$ cat src/rtl/shift_sequencer.sv
// shift_sequencer: splits a 0..15-bit left/right shift request into
// passes of at most STEP_MAX bits on an external single-step shifter.
//
// Ports:
//   Clk, Reset_n      clock, asynchronous active-low reset
//   Start             request strobe, sampled only when idle
//   Data, Dir, Amount operand, direction (0 left, 1 right), distance
//   ShSource/ShEn/ShAmt  drive the shifter's Source/Shift/Shamt
//   ShResult          combinational result returned by the shifter
//   Busy, Done, Out   status, one-cycle completion pulse, result register
module shift_sequencer #(
    parameter int WIDTH    = 8,
    parameter int AMT_W    = 4,
    parameter int STEP_MAX = 3
) (
    input  logic             Clk,
    input  logic             Reset_n,
    input  logic             Start,
    input  logic [WIDTH-1:0] Data,
    input  logic             Dir,
    input  logic [AMT_W-1:0] Amount,
    output logic [WIDTH-1:0] ShSource,
    output logic             ShEn,
    output logic [2:0]       ShAmt,
    input  logic [WIDTH-1:0] ShResult,
    output logic             Busy,
    output logic             Done,
    output logic [WIDTH-1:0] Out
);

    typedef enum logic [1:0] {
        S_IDLE = 2'd0,
        S_RUN  = 2'd1,
        S_DONE = 2'd2
    } state_t;

    localparam logic [AMT_W:0]   LP_WIDTH = (AMT_W+1)'(WIDTH);
    localparam logic [AMT_W-1:0] LP_STEP  = AMT_W'(STEP_MAX);

    state_t           r_state;
    state_t           w_next;
    logic [WIDTH-1:0] r_acc;
    logic [AMT_W-1:0] r_rem;
    logic             r_dir;
    logic [WIDTH-1:0] r_out;

    logic [1:0]       w_step;
    logic             w_last;
    logic             w_ld;
    logic             w_pass;
    logic             w_out_en;
    logic [WIDTH-1:0] w_out_val;

    // Pass size is clamped to the shifter's 2-bit magnitude.
    assign w_step = (r_rem > LP_STEP) ? 2'(STEP_MAX) : r_rem[1:0];
    assign w_last = (r_rem <= LP_STEP);

    always_ff @(posedge Clk or negedge Reset_n) begin
        if (!Reset_n) begin
            r_state <= S_IDLE;
        end else begin
            r_state <= w_next;
        end
    end

    always_comb begin
        w_next    = r_state;
        w_ld      = 1'b0;
        w_pass    = 1'b0;
        w_out_en  = 1'b0;
        w_out_val = '0;
        unique case (r_state)
            S_IDLE: begin
                if (Start) begin
                    w_ld = 1'b1;
                    if (Amount == '0) begin
                        w_next    = S_DONE;
                        w_out_en  = 1'b1;
                        w_out_val = Data;
                    end else if ({1'b0, Amount} >= LP_WIDTH) begin
                        // Everything shifts out; no shifter passes needed.
                        w_next    = S_DONE;
                        w_out_en  = 1'b1;
                        w_out_val = '0;
                    end else begin
                        w_next = S_RUN;
                    end
                end
            end
            S_RUN: begin
                w_pass = 1'b1;
                if (w_last) begin
                    w_next    = S_DONE;
                    w_out_en  = 1'b1;
                    w_out_val = ShResult;
                end
            end
            S_DONE: begin
                w_next = S_IDLE;
            end
            default: begin
                w_next = S_IDLE;
            end
        endcase
    end

    always_ff @(posedge Clk or negedge Reset_n) begin
        if (!Reset_n) begin
            r_acc <= '0;
            r_rem <= '0;
            r_dir <= 1'b0;
            r_out <= '0;
        end else begin
            if (w_ld) begin
                r_acc <= Data;
                r_rem <= Amount;
                r_dir <= Dir;
            end else if (w_pass) begin
                r_acc <= ShResult;
                r_rem <= r_rem - AMT_W'(w_step);
            end
            if (w_out_en) begin
                r_out <= w_out_val;
            end
        end
    end

    assign ShEn     = (r_state == S_RUN);
    assign ShAmt    = ShEn ? {r_dir, w_step} : 3'b000;
    assign ShSource = r_acc;
    assign Busy     = (r_state != S_IDLE);
    assign Done     = (r_state == S_DONE);
    assign Out      = r_out;

endmodule

$ cat config.mk
export PLATFORM = asap7
export DESIGN_NAME = shift_sequencer
export DESIGN_NICKNAME = d
export VERILOG_FILES = /design/src/rtl/shift_sequencer.sv
export SDC_FILE = /design/constraint.sdc
export NUM_CORES = 1
export LEC_CHECK = 0
export ABC_AREA = 1
export ABC_CLOCK_PERIOD_IN_PS = 490
export BUFFER_PORTS_ARGS = -buffer_cell BUFx2_ASAP7_75t_R
export CORE_UTILIZATION = 42
export CORNER = BC
export DETAILED_ROUTE_END_ITERATION = 8
export PLACE_DENSITY_LB_ADDON = 0.25
export SKIP_LAST_GASP = 1
export SLEW_MARGIN = 20
export SYNTH_ARGS = -nofsm -noshare
export SYNTH_HDL_FRONTEND = slang
export SYNTH_SLANG_ARGS = --single-unit
$ cat constraint.sdc
# times in ps, capacitances in fF
create_clock -name Clk -period 490 [get_ports Clk]
set_input_delay 122.5 -clock Clk [delete_from_list [all_inputs] [get_ports Clk]]
set_output_delay 122.5 -clock Clk [all_outputs]
set_load 5 [all_outputs]
$ cat asap7_excerpts/config.mk
# Excerpt of asap7/config.mk
# A value set with ?= is a default, which the design's own settings replace.
export DONT_USE_CELLS          = *x1p*_ASAP7* *xp*_ASAP7*
export DONT_USE_CELLS          += SDF* ICG*
export MIN_ROUTING_LAYER       ?= M2
export MIN_CLK_ROUTING_LAYER   ?= M4
export MAX_ROUTING_LAYER       ?= M7
$ cat asap7_excerpts/tech.lef
# Excerpt of asap7/lef/asap7_tech_1x_201209.lef
LAYER M2
  TYPE ROUTING ;
  DIRECTION HORIZONTAL ;
  WIDTH 0.018 ;
  PITCH 0.045 0.036 ;
END M2
LAYER M3
  TYPE ROUTING ;
  DIRECTION VERTICAL ;
  PITCH 0.036 ;
  WIDTH 0.018 ;
END M3
LAYER M4
  TYPE ROUTING ;
  DIRECTION HORIZONTAL ;
  PITCH 0.048 ;
  WIDTH 0.024 ;
END M4
LAYER M5
  TYPE ROUTING ;
  DIRECTION VERTICAL ;
  PITCH 0.048 ;
  WIDTH 0.024 ;
END M5
LAYER M6
  TYPE ROUTING ;
  DIRECTION HORIZONTAL ;
  PITCH 0.064 ;
  WIDTH 0.032 ;
END M6
LAYER M7
  TYPE ROUTING ;
  DIRECTION VERTICAL ;
  PITCH 0.064 ;
  WIDTH 0.032 ;
  TYPE ROUTING ;
  DIRECTION VERTICAL ;
END M7
# Excerpt of asap7/lef/asap7sc7p5t_28_R_1x_220121a.lef
SITE asap7sc7p5t
  CLASS CORE ;
  SIZE 0.054 BY 0.270 ;
END asap7sc7p5t
$ cat asap7_excerpts/setRC.tcl
# Excerpt of asap7/setRC.tcl
# Resistance in kohm and capacitance in fF, per um of wire. Final timing uses extracted values instead.
set_layer_rc -layer M2 -resistance 4.62311E-02 -capacitance 1.84542E-01
set_layer_rc -layer M3 -resistance 3.63251E-02 -capacitance 1.53955E-01
set_layer_rc -layer M4 -resistance 2.03083E-02 -capacitance 1.89434E-01
set_layer_rc -layer M5 -resistance 1.93005E-02 -capacitance 1.71593E-01
set_layer_rc -layer M6 -resistance 1.18619E-02 -capacitance 1.76146E-01
set_layer_rc -layer M7 -resistance 1.25311E-02 -capacitance 1.47030E-01
set_wire_rc -signal -resistance 3.23151E-02 -capacitance 1.73323E-01
set_wire_rc -clock -resistance 5.13971E-02 -capacitance 1.44549E-01
$ cat asap7_excerpts/cells.lib
/* An excerpt, not the whole library; the values are those that the flow read. Cells: for some kinds
   of gate, the type with the most total area after synthesis (run 1). Some cells of the worst setup
   path after layout (run 1) are included. Some of that path's arcs have their delay table, with
   only the index points near the path's slews and loads. Where several tables fit an arc's edges,
   the slowest sets its delay; tables that set no delay on this path are left out. The other tables
   are samples, cut to their first index points. Units and nominal conditions, the same in each
   file, are given once. Everything else is left out. */
/* asap7/lib/NLDM/asap7sc7p5t_AO_RVT_FF_nldm_211120.lib.gz */
library (asap7sc7p5t_AO_RVT_FF_nldm_211120) {
  delay_model : table_lookup;
  capacitive_load_unit (1,ff);
  leakage_power_unit : "1pW";
  time_unit : "1ps";
  voltage_unit : "1V";
  nom_temperature : 0;
  nom_voltage : 0.77;
  operating_conditions (PVT_0P77V_0C) {
    process : 1;
    temperature : 0;
    voltage : 0.77;
  }
  cell (AOI21x1_ASAP7_75t_R) {
    area : 0.11664;
    leakage_power () {
      value : 80.7926;
    }
    pin (Y) {
      direction : output;
      function : "(!A1 * !B) + (!A2 * !B)";
    }
    pin (A1) {
      direction : input;
      capacitance : 1.23979;
    }
    pin (A2) {
      direction : input;
      capacitance : 1.08977;
    }
    pin (B) {
      direction : input;
      capacitance : 1.24162;
    }
  }
}
/* asap7/lib/NLDM/asap7sc7p5t_INVBUF_RVT_FF_nldm_220122.lib.gz */
library (asap7sc7p5t_INVBUF_RVT_FF_nldm_211120) {
  lu_table_template (delay_template_7x7_x1) {
    variable_1 : input_net_transition;
    variable_2 : total_output_net_capacitance;
  }
  cell (BUFx2_ASAP7_75t_R) {
    area : 0.0729;
    pin (Y) {
      direction : output;
      function : "A";
      timing () {
        related_pin : "A";
        timing_sense : positive_unate;
        timing_type : combinational;
        cell_fall (delay_template_7x7_x1) {
          index_1 ("5, 10, 20");
          index_2 ("1.44, 2.88, 5.76, 11.52");
          values ( \
            "13.3951, 15.6055, 19.421, 26.363", \
            "15.033, 17.2451, 21.0313, 27.9712", \
            "18.1586, 20.3794, 24.1683, 31.066" \
          );
        }
      }
    }
    pin (A) {
      direction : input;
      capacitance : 0.577042;
    }
  }
  cell (INVx2_ASAP7_75t_R) {
    area : 0.05832;
    pin (Y) {
      direction : output;
      function : "!A";
      timing () {
        related_pin : "A";
        timing_sense : negative_unate;
        timing_type : combinational;
        cell_fall (delay_template_7x7_x1) {
          index_1 ("80, 160");
          index_2 ("2.88, 5.76, 11.52");
          values ( \
            "15.9492, 23.5895, 35.3561", \
            "19.7824, 30.0078, 45.5245" \
          );
        }
      }
    }
    pin (A) {
      direction : input;
      capacitance : 1.32045;
    }
  }
}
/* asap7/lib/NLDM/asap7sc7p5t_OA_RVT_FF_nldm_211120.lib.gz */
library (asap7sc7p5t_OA_RVT_FF_nldm_211120) {
  lu_table_template (delay_template_7x7_x1) {
    variable_1 : input_net_transition;
    variable_2 : total_output_net_capacitance;
  }
  power_lut_template (power_template_7x7_x1) {
    variable_1 : input_transition_time;
    variable_2 : total_output_net_capacitance;
  }
  cell (OA21x2_ASAP7_75t_R) {
    area : 0.10206;
    leakage_power () {
      value : 118.393;
    }
    pin (Y) {
      direction : output;
      function : "(A1 * B) + (A2 * B)";
      timing () {
        related_pin : "B";
        timing_sense : positive_unate;
        timing_type : combinational;
        when : "(A1 * A2)";
        cell_fall (delay_template_7x7_x1) {
          index_1 ("40, 80, 160");
          index_2 ("1.44, 2.88, 5.76");
          values ( \
            "21.7549, 23.9414, 27.7033", \
            "28.1035, 30.4625, 34.3515", \
            "36.816, 39.4501, 43.5654" \
          );
        }
      }
      internal_power () {
        related_pin : "B";
        when : "(!A1 * A2)";
        rise_power (power_template_7x7_x1) {
          index_1 ("5, 10, 20");
          index_2 ("1.44, 2.88, 5.76");
          values ( \
            "0.2211, 0.231332, 0.242734", \
            "0.215092, 0.224645, 0.236653", \
            "0.210249, 0.217085, 0.221296" \
          );
        }
      }
    }
    pin (A1) {
      direction : input;
      capacitance : 0.618357;
    }
    pin (A2) {
      direction : input;
      capacitance : 0.64849;
    }
    pin (B) {
      direction : input;
      capacitance : 0.636321;
    }
  }
}
/* asap7/lib/NLDM/asap7sc7p5t_SIMPLE_RVT_FF_nldm_211120.lib.gz */
library (asap7sc7p5t_SIMPLE_RVT_FF_nldm_250407) {
  lu_table_template (delay_template_7x7) {
    variable_1 : input_net_transition;
    variable_2 : total_output_net_capacitance;
  }
  cell (NAND2x1_ASAP7_75t_R) {
    area : 0.08748;
    cell_leakage_power : 73.0228;
    leakage_power () {
      value : 73.0228;
    }
    pin (Y) {
      direction : output;
      function : "(!A) + (!B)";
    }
    pin (A) {
      direction : input;
      capacitance : 1.07898;
    }
    pin (B) {
      direction : input;
      capacitance : 1.08055;
    }
  }
  cell (NAND2x2_ASAP7_75t_R) {
    area : 0.1458;
    pin (Y) {
      direction : output;
      function : "(!A) + (!B)";
      timing () {
        related_pin : "A";
        timing_sense : negative_unate;
        timing_type : combinational;
        cell_rise (delay_template_7x7) {
          index_1 ("40, 80, 160");
          index_2 ("11.52, 23.04");
          values ( \
            "33.517, 48.88", \
            "44.9362, 62.9085", \
            "61.2255, 84.9883" \
          );
        }
      }
    }
    pin (A) {
      direction : input;
      capacitance : 2.09909;
    }
    pin (B) {
      direction : input;
      capacitance : 2.22176;
    }
  }
}
/* asap7/lib/NLDM/asap7sc7p5t_SEQ_RVT_FF_nldm_220123.lib */
library (asap7sc7p5t_SEQ_RVT_FF_nldm_220123) {
  lu_table_template (delay_template_7x7) {
    variable_1 : input_net_transition;
    variable_2 : total_output_net_capacitance;
  }
  power_lut_template (passive_power_template_7x1) {
    variable_1 : input_transition_time;
  }
  cell (DFFASRHQNx1_ASAP7_75t_R) {
    area : 0.37908;
    leakage_power () {
      value : 190.671;
    }
    pin (QN) {
      direction : output;
      function : "IQN";
      timing () {
        related_pin : "CLK";
        timing_sense : non_unate;
        timing_type : rising_edge;
        cell_fall (delay_template_7x7) {
          index_1 ("20, 40");
          index_2 ("5.76, 11.52, 23.04");
          values ( \
            "60.73, 76.2625, 103.966", \
            "64.8754, 80.4174, 108.155" \
          );
        }
      }
    }
    pin (CLK) {
      direction : input;
      capacitance : 0.503152;
      internal_power () {
        when : "(!D * !RESETN * !SETN * !QN)";
        rise_power (passive_power_template_7x1) {
          index_1 ("5, 10");
          values ( \
            "0.3345, 0.32966" \
          );
        }
      }
    }
    pin (D) {
      direction : input;
      capacitance : 0.623429;
    }
    pin (RESETN) {
      direction : input;
      capacitance : 0.802909;
    }
    pin (SETN) {
      direction : input;
      capacitance : 1.16446;
    }
    ff (IQN,IQNN) {
      clear : "!SETN";
      clocked_on : "CLK";
      next_state : "!D";
      preset : "!RESETN";
    }
  }
}
* Word-level counts from Yosys, hierarchy flattened *
Index checks and enable logic that the tools add are counted.

storage, ports and cells
  register bits after elaboration = 23
  input bits = 24

cells by class
  add/subtract/negate cells = 1
  magnitude comparators = 3
  equality and inequality tests = 4
  mux-type cells = 23
  reduce and logical (&&, ||, !) cells = 5

operators by type and width
  kind                                                 number
  2-to-1 mux 8 bit                                     5
  one-hot mux 8 bit (2 select lines)                   1
  2-to-1 mux 2 bit                                     5
  2-to-1 mux 4 bit                                     2
  2-to-1 mux 1 bit                                     7
  >= comparator 4 bit, second input constant           1
  > comparator 4 x 2 -> 1 bit, second input constant   1
  <= comparator 4 x 2 -> 1 bit, second input constant  1
  logical NOT 4 bit                                    1
  one-hot mux 2 bit (2 select lines)                   1
  nonzero test 2 bit                                   2
  subtractor 4 x 2 -> 4 bit                            1
  2-to-1 mux 3 bit                                     1
  equality test 2 x 1 -> 1 bit, second input constant  1
  equality test 2 bit, second input constant           1
  logical NOT 2 bit                                    1
  != test 2 x 1 -> 1 bit, second input constant        1
  != test 2 bit, second input constant                 1
  one-hot mux 1 bit (2 select lines)                   1
  AND reduction 2 bit                                  1

* Longest topological paths before layout *
Gate-level depths: netlist (run 1).

  word-level depth = 5
  mapped depth = 7
  depth with buffers taken out = 6

* Worst setup path after synthesis (run 1) *
Ideal clock, no wire load.

  path type = register -> output
  start = reg r_rem[3]
  end = out ShAmt[0]
  arrival time = 130.6 ps
  slack = 236.9 ps
  stages on the path, launching flop included = 4
  buffers on the path = 1
  cells stage by stage = DFFASRHQNx1 > NAND2x1 > BUFx3 > OA21x2

between the ends
  longest elaborated chain between the ends = 3

RTL lines
  what                         RTL line  text
  from (decl)                  43        logic [AMT_W-1:0] r_rem;
  from (signal assigned)       116       r_rem <= Amount;
  from (signal assigned)       120       r_rem <= r_rem - AMT_W'(w_step);
  > comparator 4 x 2 -> 1 bit  55        assign w_step = (r_rem > LP_STEP) ? 2'(STEP_MAX) : r_rem[1:0];
  2-to-1 mux 2 bit             55
  2-to-1 mux 3 bit             129       assign ShAmt = ShEn ? {r_dir, w_step} : 3'b000;
  to (decl)                    24        output logic [2:0] ShAmt,

Every way passes these cells.

* Final worst setup path (run 1) *
  start = reg r_state[1]
  end = out ShAmt[1]

between the ends
  longest elaborated chain between the ends = 2

RTL lines
  what                          RTL line  text
  from (decl)                   40        state_t r_state;
  from (signal assigned)        62        r_state <= w_next;
  equality test 2 x 1 -> 1 bit  128       assign ShEn = (r_state == S_RUN);
  2-to-1 mux 3 bit              129

Every way passes these cells.

* The excerpt's cells in the synthesized netlist (run 1) *
instances and area
  library cell      number  area (µm²)
  DFFASRHQNx1       23      8.719
  OA21x2            18      1.837
  AOI21x1           14      1.633
  NAND2x1           17      1.487
  NAND2x2           2       0.292
  INVx2             1       0.058
  other types (15)  92      8.354
  total             167     22.380

* Cell delays on the worst setup path of the routed design (run 1) *
Extracted parasitics: loads include the wires, and delays are computed at the effective capacitance, not at the whole load.

launch
  path type = register -> output
  launch clock arrival = 36.4 ps

arcs
  library cell  arc        edge in and out  wire delay to the input (ps)  slew at the input (ps)  output load (fF)  cell delay (ps)  output arrival (ps)
  DFFASRHQNx1   CLK -> QN  rise -> fall     0.0                           30.8                    13.94             83.6             120.0
  NAND2x2       A -> Y     fall -> rise     1.4                           82.5                    22.90             61.8             183.1
  INVx2         A -> Y     rise -> fall     1.5                           88.5                    8.35              29.4             214.0
  OA21x2        B -> Y     fall -> fall     0.5                           41.5                    0.69              20.8             235.3
  BUFx2         A -> Y     fall -> fall     0.1                           8.8                     5.19              19.5             254.9

end of the path
  arrival time = 255.6 ps
  required time = 367.5 ps
  slack = 111.9 ps

==> results of run 1 <==
-- routing by layer --
layer  GRT usage [%]  wire (um)  vias up  share of wire [%]
M1                 -          -      632                  -
M2              14.0        165      806                 39
M3              11.9        198       82                 46
M4              1.97         32       35                7.5
M5              2.84         29        0                6.8
M6                 0          0        0                  0
M7                 0          0        -                  0
-- where the power goes --
part	internal [uW]	leakage [uW]	switching (uW)
combinational	113	0.00967	180
clock	22.2	0.000359	22.2
sequential	121	0.00261	41.2
-- registers in the layout, indices dropped and copies added, names as in the netlist --
register and count:
r_rem 4, r_state 2, Out 8, ShSource 8, r_dir 1
-- Yosys cell counts --
master	n	area [um2]
NOR3x1	9	1.44
NOR2x1	10	0.875
AND2x2	3	0.262
INVx1	32	1.40
OA21x2	18	1.84
TIEHIx1	1	0.0437
AND4x1	8	0.816
OAI21x1	12	1.40
INVx2	1	0.0583
OR2x2	2	0.175
DFFASRHQNx1	23	8.72
NAND3x2	1	0.292
NAND2x2	2	0.292
BUFx6f	4	0.583
AO21x1	3	0.262
NAND2x1	17	1.49
INVx3	1	0.0729
AOI21x1	14	1.63
BUFx3	3	0.262
NOR2x2	2	0.292
BUFx8	1	0.175
-- worst max-delay path: cells and delay by family (launching register included) --
family                 cells  cell delay [ps]
DFF                        1               84
and+or+nand+nor            1               62
buffers and inverters      2               49
AOI/OAI and AO/OA          1               21
-- through the flow --
stage / std cells / hold slack [ps] / util [%] / power (uW)
floorplan: 189 / 36.9 / - / 415
global placement: 278 / 37.8 / 53.4 / 458
detailed placement: 278 / 38.4 / 53.4 / 459
CTS: 282 / 38.9 / 54.3 / 503
global route: 282 / 40.0 / 54.3 / 518
finish: 282 / 38.5 / 54.3 / 499
-- path summary, 6_finish.rpt --
kind	end	start
max	ShAmt[1]	r_state[1]
min	Out[1]	Out[1]
max reg2reg	r_rem[1]	r_state[1]
min reg2reg	Out[1]	Out[1]
max in group asynchronous	ShSource[0]	Reset_n
min in group asynchronous	Out[7]	Reset_n
-- cell type report --
type | count | area, um2
clock buffer | 4 | 0.452
fill | 314 | 23.2
inverter | 34 | 1.53
multi-input combinational | 101 | 11.1
sequential | 23 | 8.72
tap | 52 | 1.52
tie | 23 | 1.01
timing repair buffer | 45 | 3.28
-- cell families (layout without fill, tap and decap cells) --
kind of cell,Yosys count,in the layout,synth area share (%)
compound gates,47,47,22.9
buf+inv,42,83,11.4
flops,23,23,39.0
other cells,1,23,0.195
simple gates,54,54,26.5
-- layout by cell type, fill, tap and decap left out --
| cell type | netlist | layout |
|---|---|---|
| BUFx12 | 0 | 1 |
| OR2x2 | 2 | 2 |
| INVx3 | 1 | 1 |
| OA21x2 | 18 | 18 |
| NOR3x1 | 9 | 9 |
| AOI21x1 | 14 | 14 |
| INVx2 | 1 | 1 |
| BUFx2 | 0 | 48 |
| NOR2x1 | 10 | 10 |
| TIEHIx1 | 1 | 23 |
| AND4x1 | 8 | 8 |
| DFFASRHQNx1 | 23 | 23 |
| AO21x1 | 3 | 3 |
| OAI21x1 | 12 | 12 |
| NAND2x2 | 2 | 2 |
| NAND2x1 | 17 | 17 |
| NOR2x2 | 2 | 2 |
| NAND3x2 | 1 | 1 |
| AND2x2 | 3 | 3 |
| INVx1 | 32 | 32 |
==> results.tsv, run 1 <==
metric	value	unit
outcome	completed	
element type at the critical path start	flop	
worst setup margin	112	ps
Finish-stage setup viols	0	
total of max-cap violations	0	
Max-slew headroom	65.2	%
vias	1555	
Buffers on Ports	45	
Pins Over Slew Limit	0	
Lkg Pwr	0.0126	uW
CP Capture Type	output pin	
Power Density	18100	nW/um2
worst reg2reg setup slack	245	ps
die area	86.5	um2
mean post-synth cell area	0.134	um2
# diodes	0	
H-tree levels	1	
fin crit share	77.2	%
hold path depth	1	
Clock Latency Late Sink	36	ps
pin count of the biggest net entering global routing	24	
global-route wire length before repair	697	um
# DRC	0	
fin area	27.6	um2
minimum clock period	378	ps
Reg clk slew, reported paths	31	ps
Slowest cell on crit path	DFFASRHQNx1	
flops & latches, synth	23	
Max stage delay on crit path	84	ps
worst path required time	368	ps
Synth Warn #	1	
worst-path maximum fanout	20	
Max VDD drop	3.39	mV
Setup Skew	3.54	ps
sequential-to-total area share from yosys stat	39.0	%
GPL Wtd Cong	0.500	
placeable core region	50.8	um2
Cells after Synth	167	
layout cell share with drive strength beyond 1	34.3	%
GRT overflow	0	
Die W	9.30	um
Crit Path Class	reg2out	
CTS sink count	23	
Total GRT Usage	6.27	%
Tightest Pin Transition	111	ps
post-CTS setup buffers	0	
Post-CTS Resized	0	
final hold violations	0	
Post-CTS Hold Fix Bufs	0	
layout net count	255	
placed cell areas	27.1	um2
Die Y	9.30	um
setup tns final	0	ps
Worst Reg-to-Reg Cells	5	
vias in the first global route	1525	
clk root buf	BUFx2	
DRT iter0 DRCs	72	
Synth cell types	21	
Worst Hold Class	reg2reg	
layout overhead on the synthesized area	23.2	%
io pins	46	
via/cell ratio	5.51	
fmax	2.64	GHz
Clock Path Buffers	2	
RSZ-0062 raised after global routing	no	
Final HPWL DP	350	um
Initial Util	44.1	%
pre-CTS setup slack	158	ps
synthesized area	22.4	um2
Rows	26	
per-cell routed wire length	1.51	um
drt pass-1 iters	3	
CP Cell Sequence	NAND2x2, INVx2, OA21x2, BUFx2	
CTS tree	built	
CTS buffer count	3	
Critical Path AT	256	ps
ANT nets after route	0	
final wirelength	426	um
No activity file was read; power rests on OpenSTA's default activity.
==> run 2, diff against run 1 <==
- ABC_CLOCK_PERIOD_IN_PS: 490 -> 340
- clock period: 490 -> 340 ps (I/O delays scaled with it)
==> run 2 against run 1 <==
Against the previous run: design area grew 0.95%; utilization increased by 0.52 points; power up 45%; first-iteration DRC count shrank 19%; critical path depth is 2 higher; clock-buffer cell count unchanged; clock power rose by 44%; cell count rose by 1.1%; worst setup slack lost 77 ps; hold slack lost 0.15 ps; register-to-register slack worse by 120 ps; largest cell class unchanged; largest power group unchanged; highest routed layer unchanged.
==> results.tsv, run 2 (synthesis results as in run 1) <==
metric	value	unit	change
Setup Skew	2.43	ps	was 3.54 ps
worst r2r dst	ShSource[4]		was r_rem[1]
Clock Path Buffers	2		unchanged
# DRC	0		unchanged
layout net count	258		was 255
Clk pwr share	8.8	%	was 8.9%
Max-slew headroom	74.6	%	was 65.2%
Buffers on Ports	45		unchanged
Slowest cell on crit path	DFFASRHQNx1		unchanged
final hold violations	0		unchanged
layout overhead on the synthesized area	24.4	%	was 23.2%
pin count of the biggest net entering global routing	24		unchanged
io pins	46		unchanged
Reg-to-Reg Start	r_state[0]		was r_state[1]
CP Capture Type	output pin		unchanged
Tightest Pin Transition	81.3	ps	was 111 ps
Rows	26		unchanged
Final HPWL DP	342	um	was 350 um
Worst Hold Class	reg2reg		unchanged
RSZ-0062 raised after global routing	no		unchanged
final wirelength	410	um	was 426 um
Post-CTS Resized	0		unchanged
Internal Power	375	uW	was 256 uW
Crit Path Class	reg2out		unchanged
Reg clk slew, reported paths	30	ps	was 31 ps
Die Y	9.30	um	unchanged
CTS buffer count	3		unchanged
Max VDD drop	3.59	mV	was 3.39 mV
GRT overflow	0		unchanged
Worst Reg-to-Reg Cells	7		was 5
Post-CTS Hold Fix Bufs	0		unchanged
die area	86.5	um2	unchanged
M4 WL	32	um	unchanged
vias	1569		was 1555
H-tree levels	1		unchanged
fin crit share	89.7	%	
total of max-cap violations	0		unchanged
worst reg2reg setup slack	126	ps	was 245 ps
clk root buf	BUFx2		unchanged
hold path endpoint	Out[1]		unchanged
Final Util	54.8	%	was 54.3%
Max stage delay on crit path	43	ps	was 84 ps
routed wl M3	188	um	was 198 um
ANT nets after route	0		unchanged
via/cell ratio	5.51		about the same
Pins Over Slew Limit	0		unchanged
post-CTS setup buffers	0		unchanged
DRT iter0 DRCs	58		was 72
Psw	351	uW	was 243 uW
outcome	completed		unchanged
Initial Util	44.1	%	unchanged
filler instances	301		was 314
combinational share of power	61.3	%	was 58.5%
worst-path maximum fanout	20		unchanged
global-route wire length before repair	683	um	was 697 um
hold path depth	1		unchanged
Clock Latency Late Sink	36	ps	about the same
per-cell routed wire length	1.44	um	was 1.51 um
# diodes	0		unchanged
most frequent cells in the layout	48 x BUFx2, 32 x INVx1, 23 x DFFASRHQNx1, 23 x TIEHIx1, 18 x OA21x2		unchanged
Power Density	26100	nW/um2	was 18100 nW/um2
placeable core region	50.8	um2	unchanged
Reg power frac	29.9	%	was 32.6%
Critical Path AT	220	ps	was 256 ps
worst path required time	255	ps	was 368 ps
switch share	48.3	%	was 48.7%
CTS sink count	23		unchanged
Lkg Pwr	0.0129	uW	was 0.0126 uW
CP Cell Sequence	BUFx3, INVx3, NAND2x2, INVx2, OA21x2, BUFx2		was NAND2x2, INVx2, OA21x2, BUFx2
fin area	27.8	um2	was 27.6 um2
commonest non-fill, non-tap cell in the layout	BUFx2		unchanged
CTS tree	built		unchanged
element type at the critical path start	flop		unchanged
Hold WS	38.4	ps	was 38.5 ps
vias in the first global route	1531		was 1525
layout cell share with drive strength beyond 1	35.2	%	was 34.3%
fmax	3.28	GHz	
minimum clock period	305	ps	
drt pass-1 iters	2		was 3
wl on M2	161	um	was 165 um
Total GRT Usage	6.16	%	was 6.27%
Finish-stage setup viols	0		unchanged
placed cell areas	27.4	um2	was 27.1 um2
setup tns final	0	ps	unchanged
Worst Hold Launch	Out[1]		unchanged
GPL Wtd Cong	0.500		about the same
Die W	9.30	um	unchanged
==> run 2: changes by cell type in the layout (fill, tap and decap cells not counted) <==
cell   before  now
BUFx3       0    3
==> run 2: critical path, delay by kind of cell, from the launching register on <==
kind | cells | cell delay (ps)
simple gates | 1 | 35
buf+inv | 4 | 82
flops | 1 | 43
compound gates | 1 | 20
==> run 2: worst max path at each step <==
stage,startpoint,to,slack (ps),cells past startpoint
floorplan,r_rem[3],ShAmt[0],124,3
finish,r_state[0],ShAmt[1],35,6
global placement,r_state[0],ShAmt[0],79,6
detailed placement,r_state[0],ShAmt[1],77,6
global route,r_state[0],ShAmt[1],27,6
CTS,r_state[0],ShAmt[1],33,6
==> run 2: layout make-up <==
class                           count  area, um2  area share, %
Multi-Input combinational cell    101       11.1           39.8
Sequential cell                    23       8.72           31.3
Timing Repair Buffer               48       3.54           12.7
Inverter                           34       1.53           5.50
Tap cell                           52       1.52           5.45
Tie cell                           23       1.01           3.61
Clock buffer                        4      0.452           1.62
==> run 2: layer usage <==
metal | vias up | share of wire [%] | track usage, %
M1 | 638 | - | -
M2 | 816 | 39 | 13.9
M3 | 81 | 46 | 11.4
M4 | 34 | 7.8 | 2.11
M5 | 0 | 6.8 | 2.84
M6 | 0 | 0 | 0
M7 | - | 0 | 0
==> run 2: power by group through the flow <==
stage                     logic (uW)  registers, uW  clock network [uW]
after floorplan                  376            222                   0
after global placement           448            220                   0
after detailed placement         447            221                   0
after CTS                        448            218                65.1
after global routing             465            221                66.7
final                            445            217                64.0
==> run 2: stage by stage <==
| step | power, uW | std cells | setup slack [ps] |
|---|---|---|---|
| after floorplan | 598 | 189 | 124 |
| final | 726 | 285 | 35.1 |
| after global placement | 668 | 281 | 79.1 |
| after CTS | 731 | 285 | 33.4 |
| after detailed placement | 668 | 281 | 77.2 |
| after global routing | 752 | 285 | 26.8 |
==> run 3, diff against run 2 <==
- CORE_MARGIN: default -> 0.5
==> run 3 against run 2 <==
Against the previous run: power fell by 2.5%; die area decreased by 20%; sequential power hardly changed; routed wire length fell by 4.1%; highest routed layer unchanged.
==> results.tsv, run 3 (synthesis results as in run 1) <==
metric	value	unit	change
register area	8.72	um2	unchanged
Post-CTS Resized	0		unchanged
Max stage delay on crit path	43	ps	about the same
die area	68.9	um2	was 86.5 um2
Initial Util	44.1	%	unchanged
Clock Path Buffers	2		unchanged
drt pass-1 iters	2		unchanged
via/cell ratio	5.54		was 5.51
CTS tree	built		unchanged
GRT overflow	0		unchanged
Reg-to-Reg Start	r_state[0]		unchanged
Hold WS	38.3	ps	was 38.4 ps
M4 WL	27	um	was 32 um
Clock Latency Late Sink	36	ps	about the same
Crit Path Class	reg2out		unchanged
# DRC	0		unchanged
pin count of the biggest net entering global routing	24		unchanged
routed wl M3	181	um	was 188 um
Power Density	25600	nW/um2	was 26100 nW/um2
CTS sink count	23		unchanged
Max-slew headroom	73.6	%	was 74.6%
Reg clk slew, reported paths	29	ps	was 30 ps
final wirelength	393	um	was 410 um
layout cell share with drive strength beyond 1	35.2	%	unchanged
pre-CTS setup slack	75.7	ps	was 77.2 ps
worst reg2reg setup slack	118	ps	was 126 ps
setup tns final	0	ps	unchanged
Critical Path AT	228	ps	was 220 ps
global-route wire length before repair	633	um	was 683 um
CP Capture Type	output pin		unchanged
ANT nets after route	0		unchanged
Pwr Total	707	uW	was 726 uW
RSZ-0062 raised after global routing	no		unchanged
clk root buf	BUFx2		unchanged
fin crit share	91.9	%	was 89.7%
commonest non-fill, non-tap cell in the layout	BUFx2		unchanged
fmax	3.20	GHz	was 3.28 GHz
# diodes	0		unchanged
vias in the first global route	1479		was 1531
element type at the critical path start	flop		unchanged
Buffers on Ports	45		unchanged
Crit. path cell count	6		unchanged
worst-path maximum fanout	20		unchanged
Post-CTS Hold Fix Bufs	0		unchanged
Reg power frac	30.9	%	was 29.9%
H-tree levels	1		unchanged
worst r2r dst	ShSource[0]		was ShSource[4]
CTS buffer count	3		unchanged
area occupied by multi-input gates	11.1	um2	unchanged
wl on M2	163	um	was 161 um
minimum clock period	313	ps	was 305 ps
total of max-cap violations	0		unchanged
most frequent cells in the layout	49 x BUFx2, 32 x INVx1, 23 x DFFASRHQNx1, 23 x TIEHIx1, 18 x OA21x2		was 48 x BUFx2, 32 x INVx1, 23 x DFFASRHQNx1, 23 x TIEHIx1, 18 x OA21x2
Tightest Pin Transition	84.4	ps	was 81.3 ps
Psw	348	uW	was 351 uW
Internal Power	359	uW	was 375 uW
switch share	49.3	%	was 48.3%
vias	1578		was 1569
Lkg Pwr	0.0127	uW	was 0.0129 uW
final hold violations	0		unchanged
Clk pwr share	6.5	%	was 8.8%
Die W	8.30	um	was 9.30 um
layout overhead on the synthesized area	23.6	%	was 24.4%
GPL Wtd Cong	0.505		was 0.500
Rows	26		unchanged
io pins	46		unchanged
CP endpoint	ShAmt[1]		unchanged
Die Y	8.30	um	was 9.30 um
per-cell routed wire length	1.38	um	was 1.44 um
post-CTS setup buffers	0		unchanged
DRT iter0 DRCs	38		was 58
Setup Skew	3.33	ps	was 2.43 ps
Max VDD drop	4.15	mV	was 3.59 mV
layout net count	258		unchanged
Finish-stage setup viols	0		unchanged
filler instances	316		was 301
worst setup margin	27.4	ps	was 35.1 ps
highest layer used for signal routing	M5		unchanged
buffers and inverters on the worst path	4		unchanged
Setup crit start	r_state[0]		unchanged
Worst Hold Class	reg2reg		unchanged
placeable core region	50.8	um2	unchanged
Final HPWL DP	312	um	was 342 um
Slowest cell on crit path	DFFASRHQNx1		unchanged
Pins Over Slew Limit	0		unchanged
Worst Reg-to-Reg Cells	7		unchanged
combinational share of power	62.6	%	was 61.3%
outcome	completed		unchanged
CP Cell Sequence	BUFx3, INVx3, NAND2x2, INVx2, OA21x2, BUFx2		unchanged
worst path required time	255	ps	about the same
Total GRT Usage	7.47	%	was 6.16%
CP top delay family	buffers and inverters		unchanged
-- run 3: cell count changes in the layout (fill, tap and decap cells not counted) --
cell	previous run	this run
BUFx2	48	49
BUFx12	1	0
-- run 3: area by class of cell --
cell class,instances,share of cell area (%)
multi-input cells,101,40.0
flip-flops and latches,23,31.5
repair buffers,48,12.8
inverters,34,5.53
well taps,52,5.48
tie cells,23,3.64
clock buffers,4,1.05
-- run 3: power groups by stage --
stage / Clock, uW / Combinational [uW] / Sequential, uW
2_1_floorplan: 0 / 376 / 222
3_3_place_gp: 0 / 444 / 221
3_5_place_dp: 0 / 444 / 223
4_1_cts: 46.9 / 445 / 219
5_1_grt: 49.9 / 462 / 222
6_report: 46.2 / 442 / 219
-- run 3: worst min path at each step --
stage,start,endpoint,slack [ps],depth (start not counted)
2_1_floorplan,Out[0],Out[0],37,1
3_3_place_gp,Out[6],Out[6],38,1
3_5_place_dp,Out[2],Out[2],38,1
6_report,Out[2],Out[2],38,1
5_1_grt,Out[6],Out[6],40,1
4_1_cts,Out[2],Out[2],38,1
-- run 3: layer usage --
layer | GRT usage [%] | vias up
M6 | 0 | 0
M7 | 0 | -
M2 | 18.3 | 835
M4 | 1.65 | 29
M3 | 13.7 | 76
M1 | - | 638
M5 | 3.20 | 0
-- run 3: per-stage QoR --
| step | instance area (um2) | util, % | cells |
|---|---|---|---|
| 4_1_cts | 27.7 | 54.5 | 285 |
| 6_report | 27.7 | 54.5 | 285 |
| 3_3_place_gp | 27.4 | 53.9 | 281 |
| 5_1_grt | 27.7 | 54.5 | 285 |
| 3_5_place_dp | 27.4 | 53.9 | 281 |
| 2_1_floorplan | 23.3 | - | 189 |
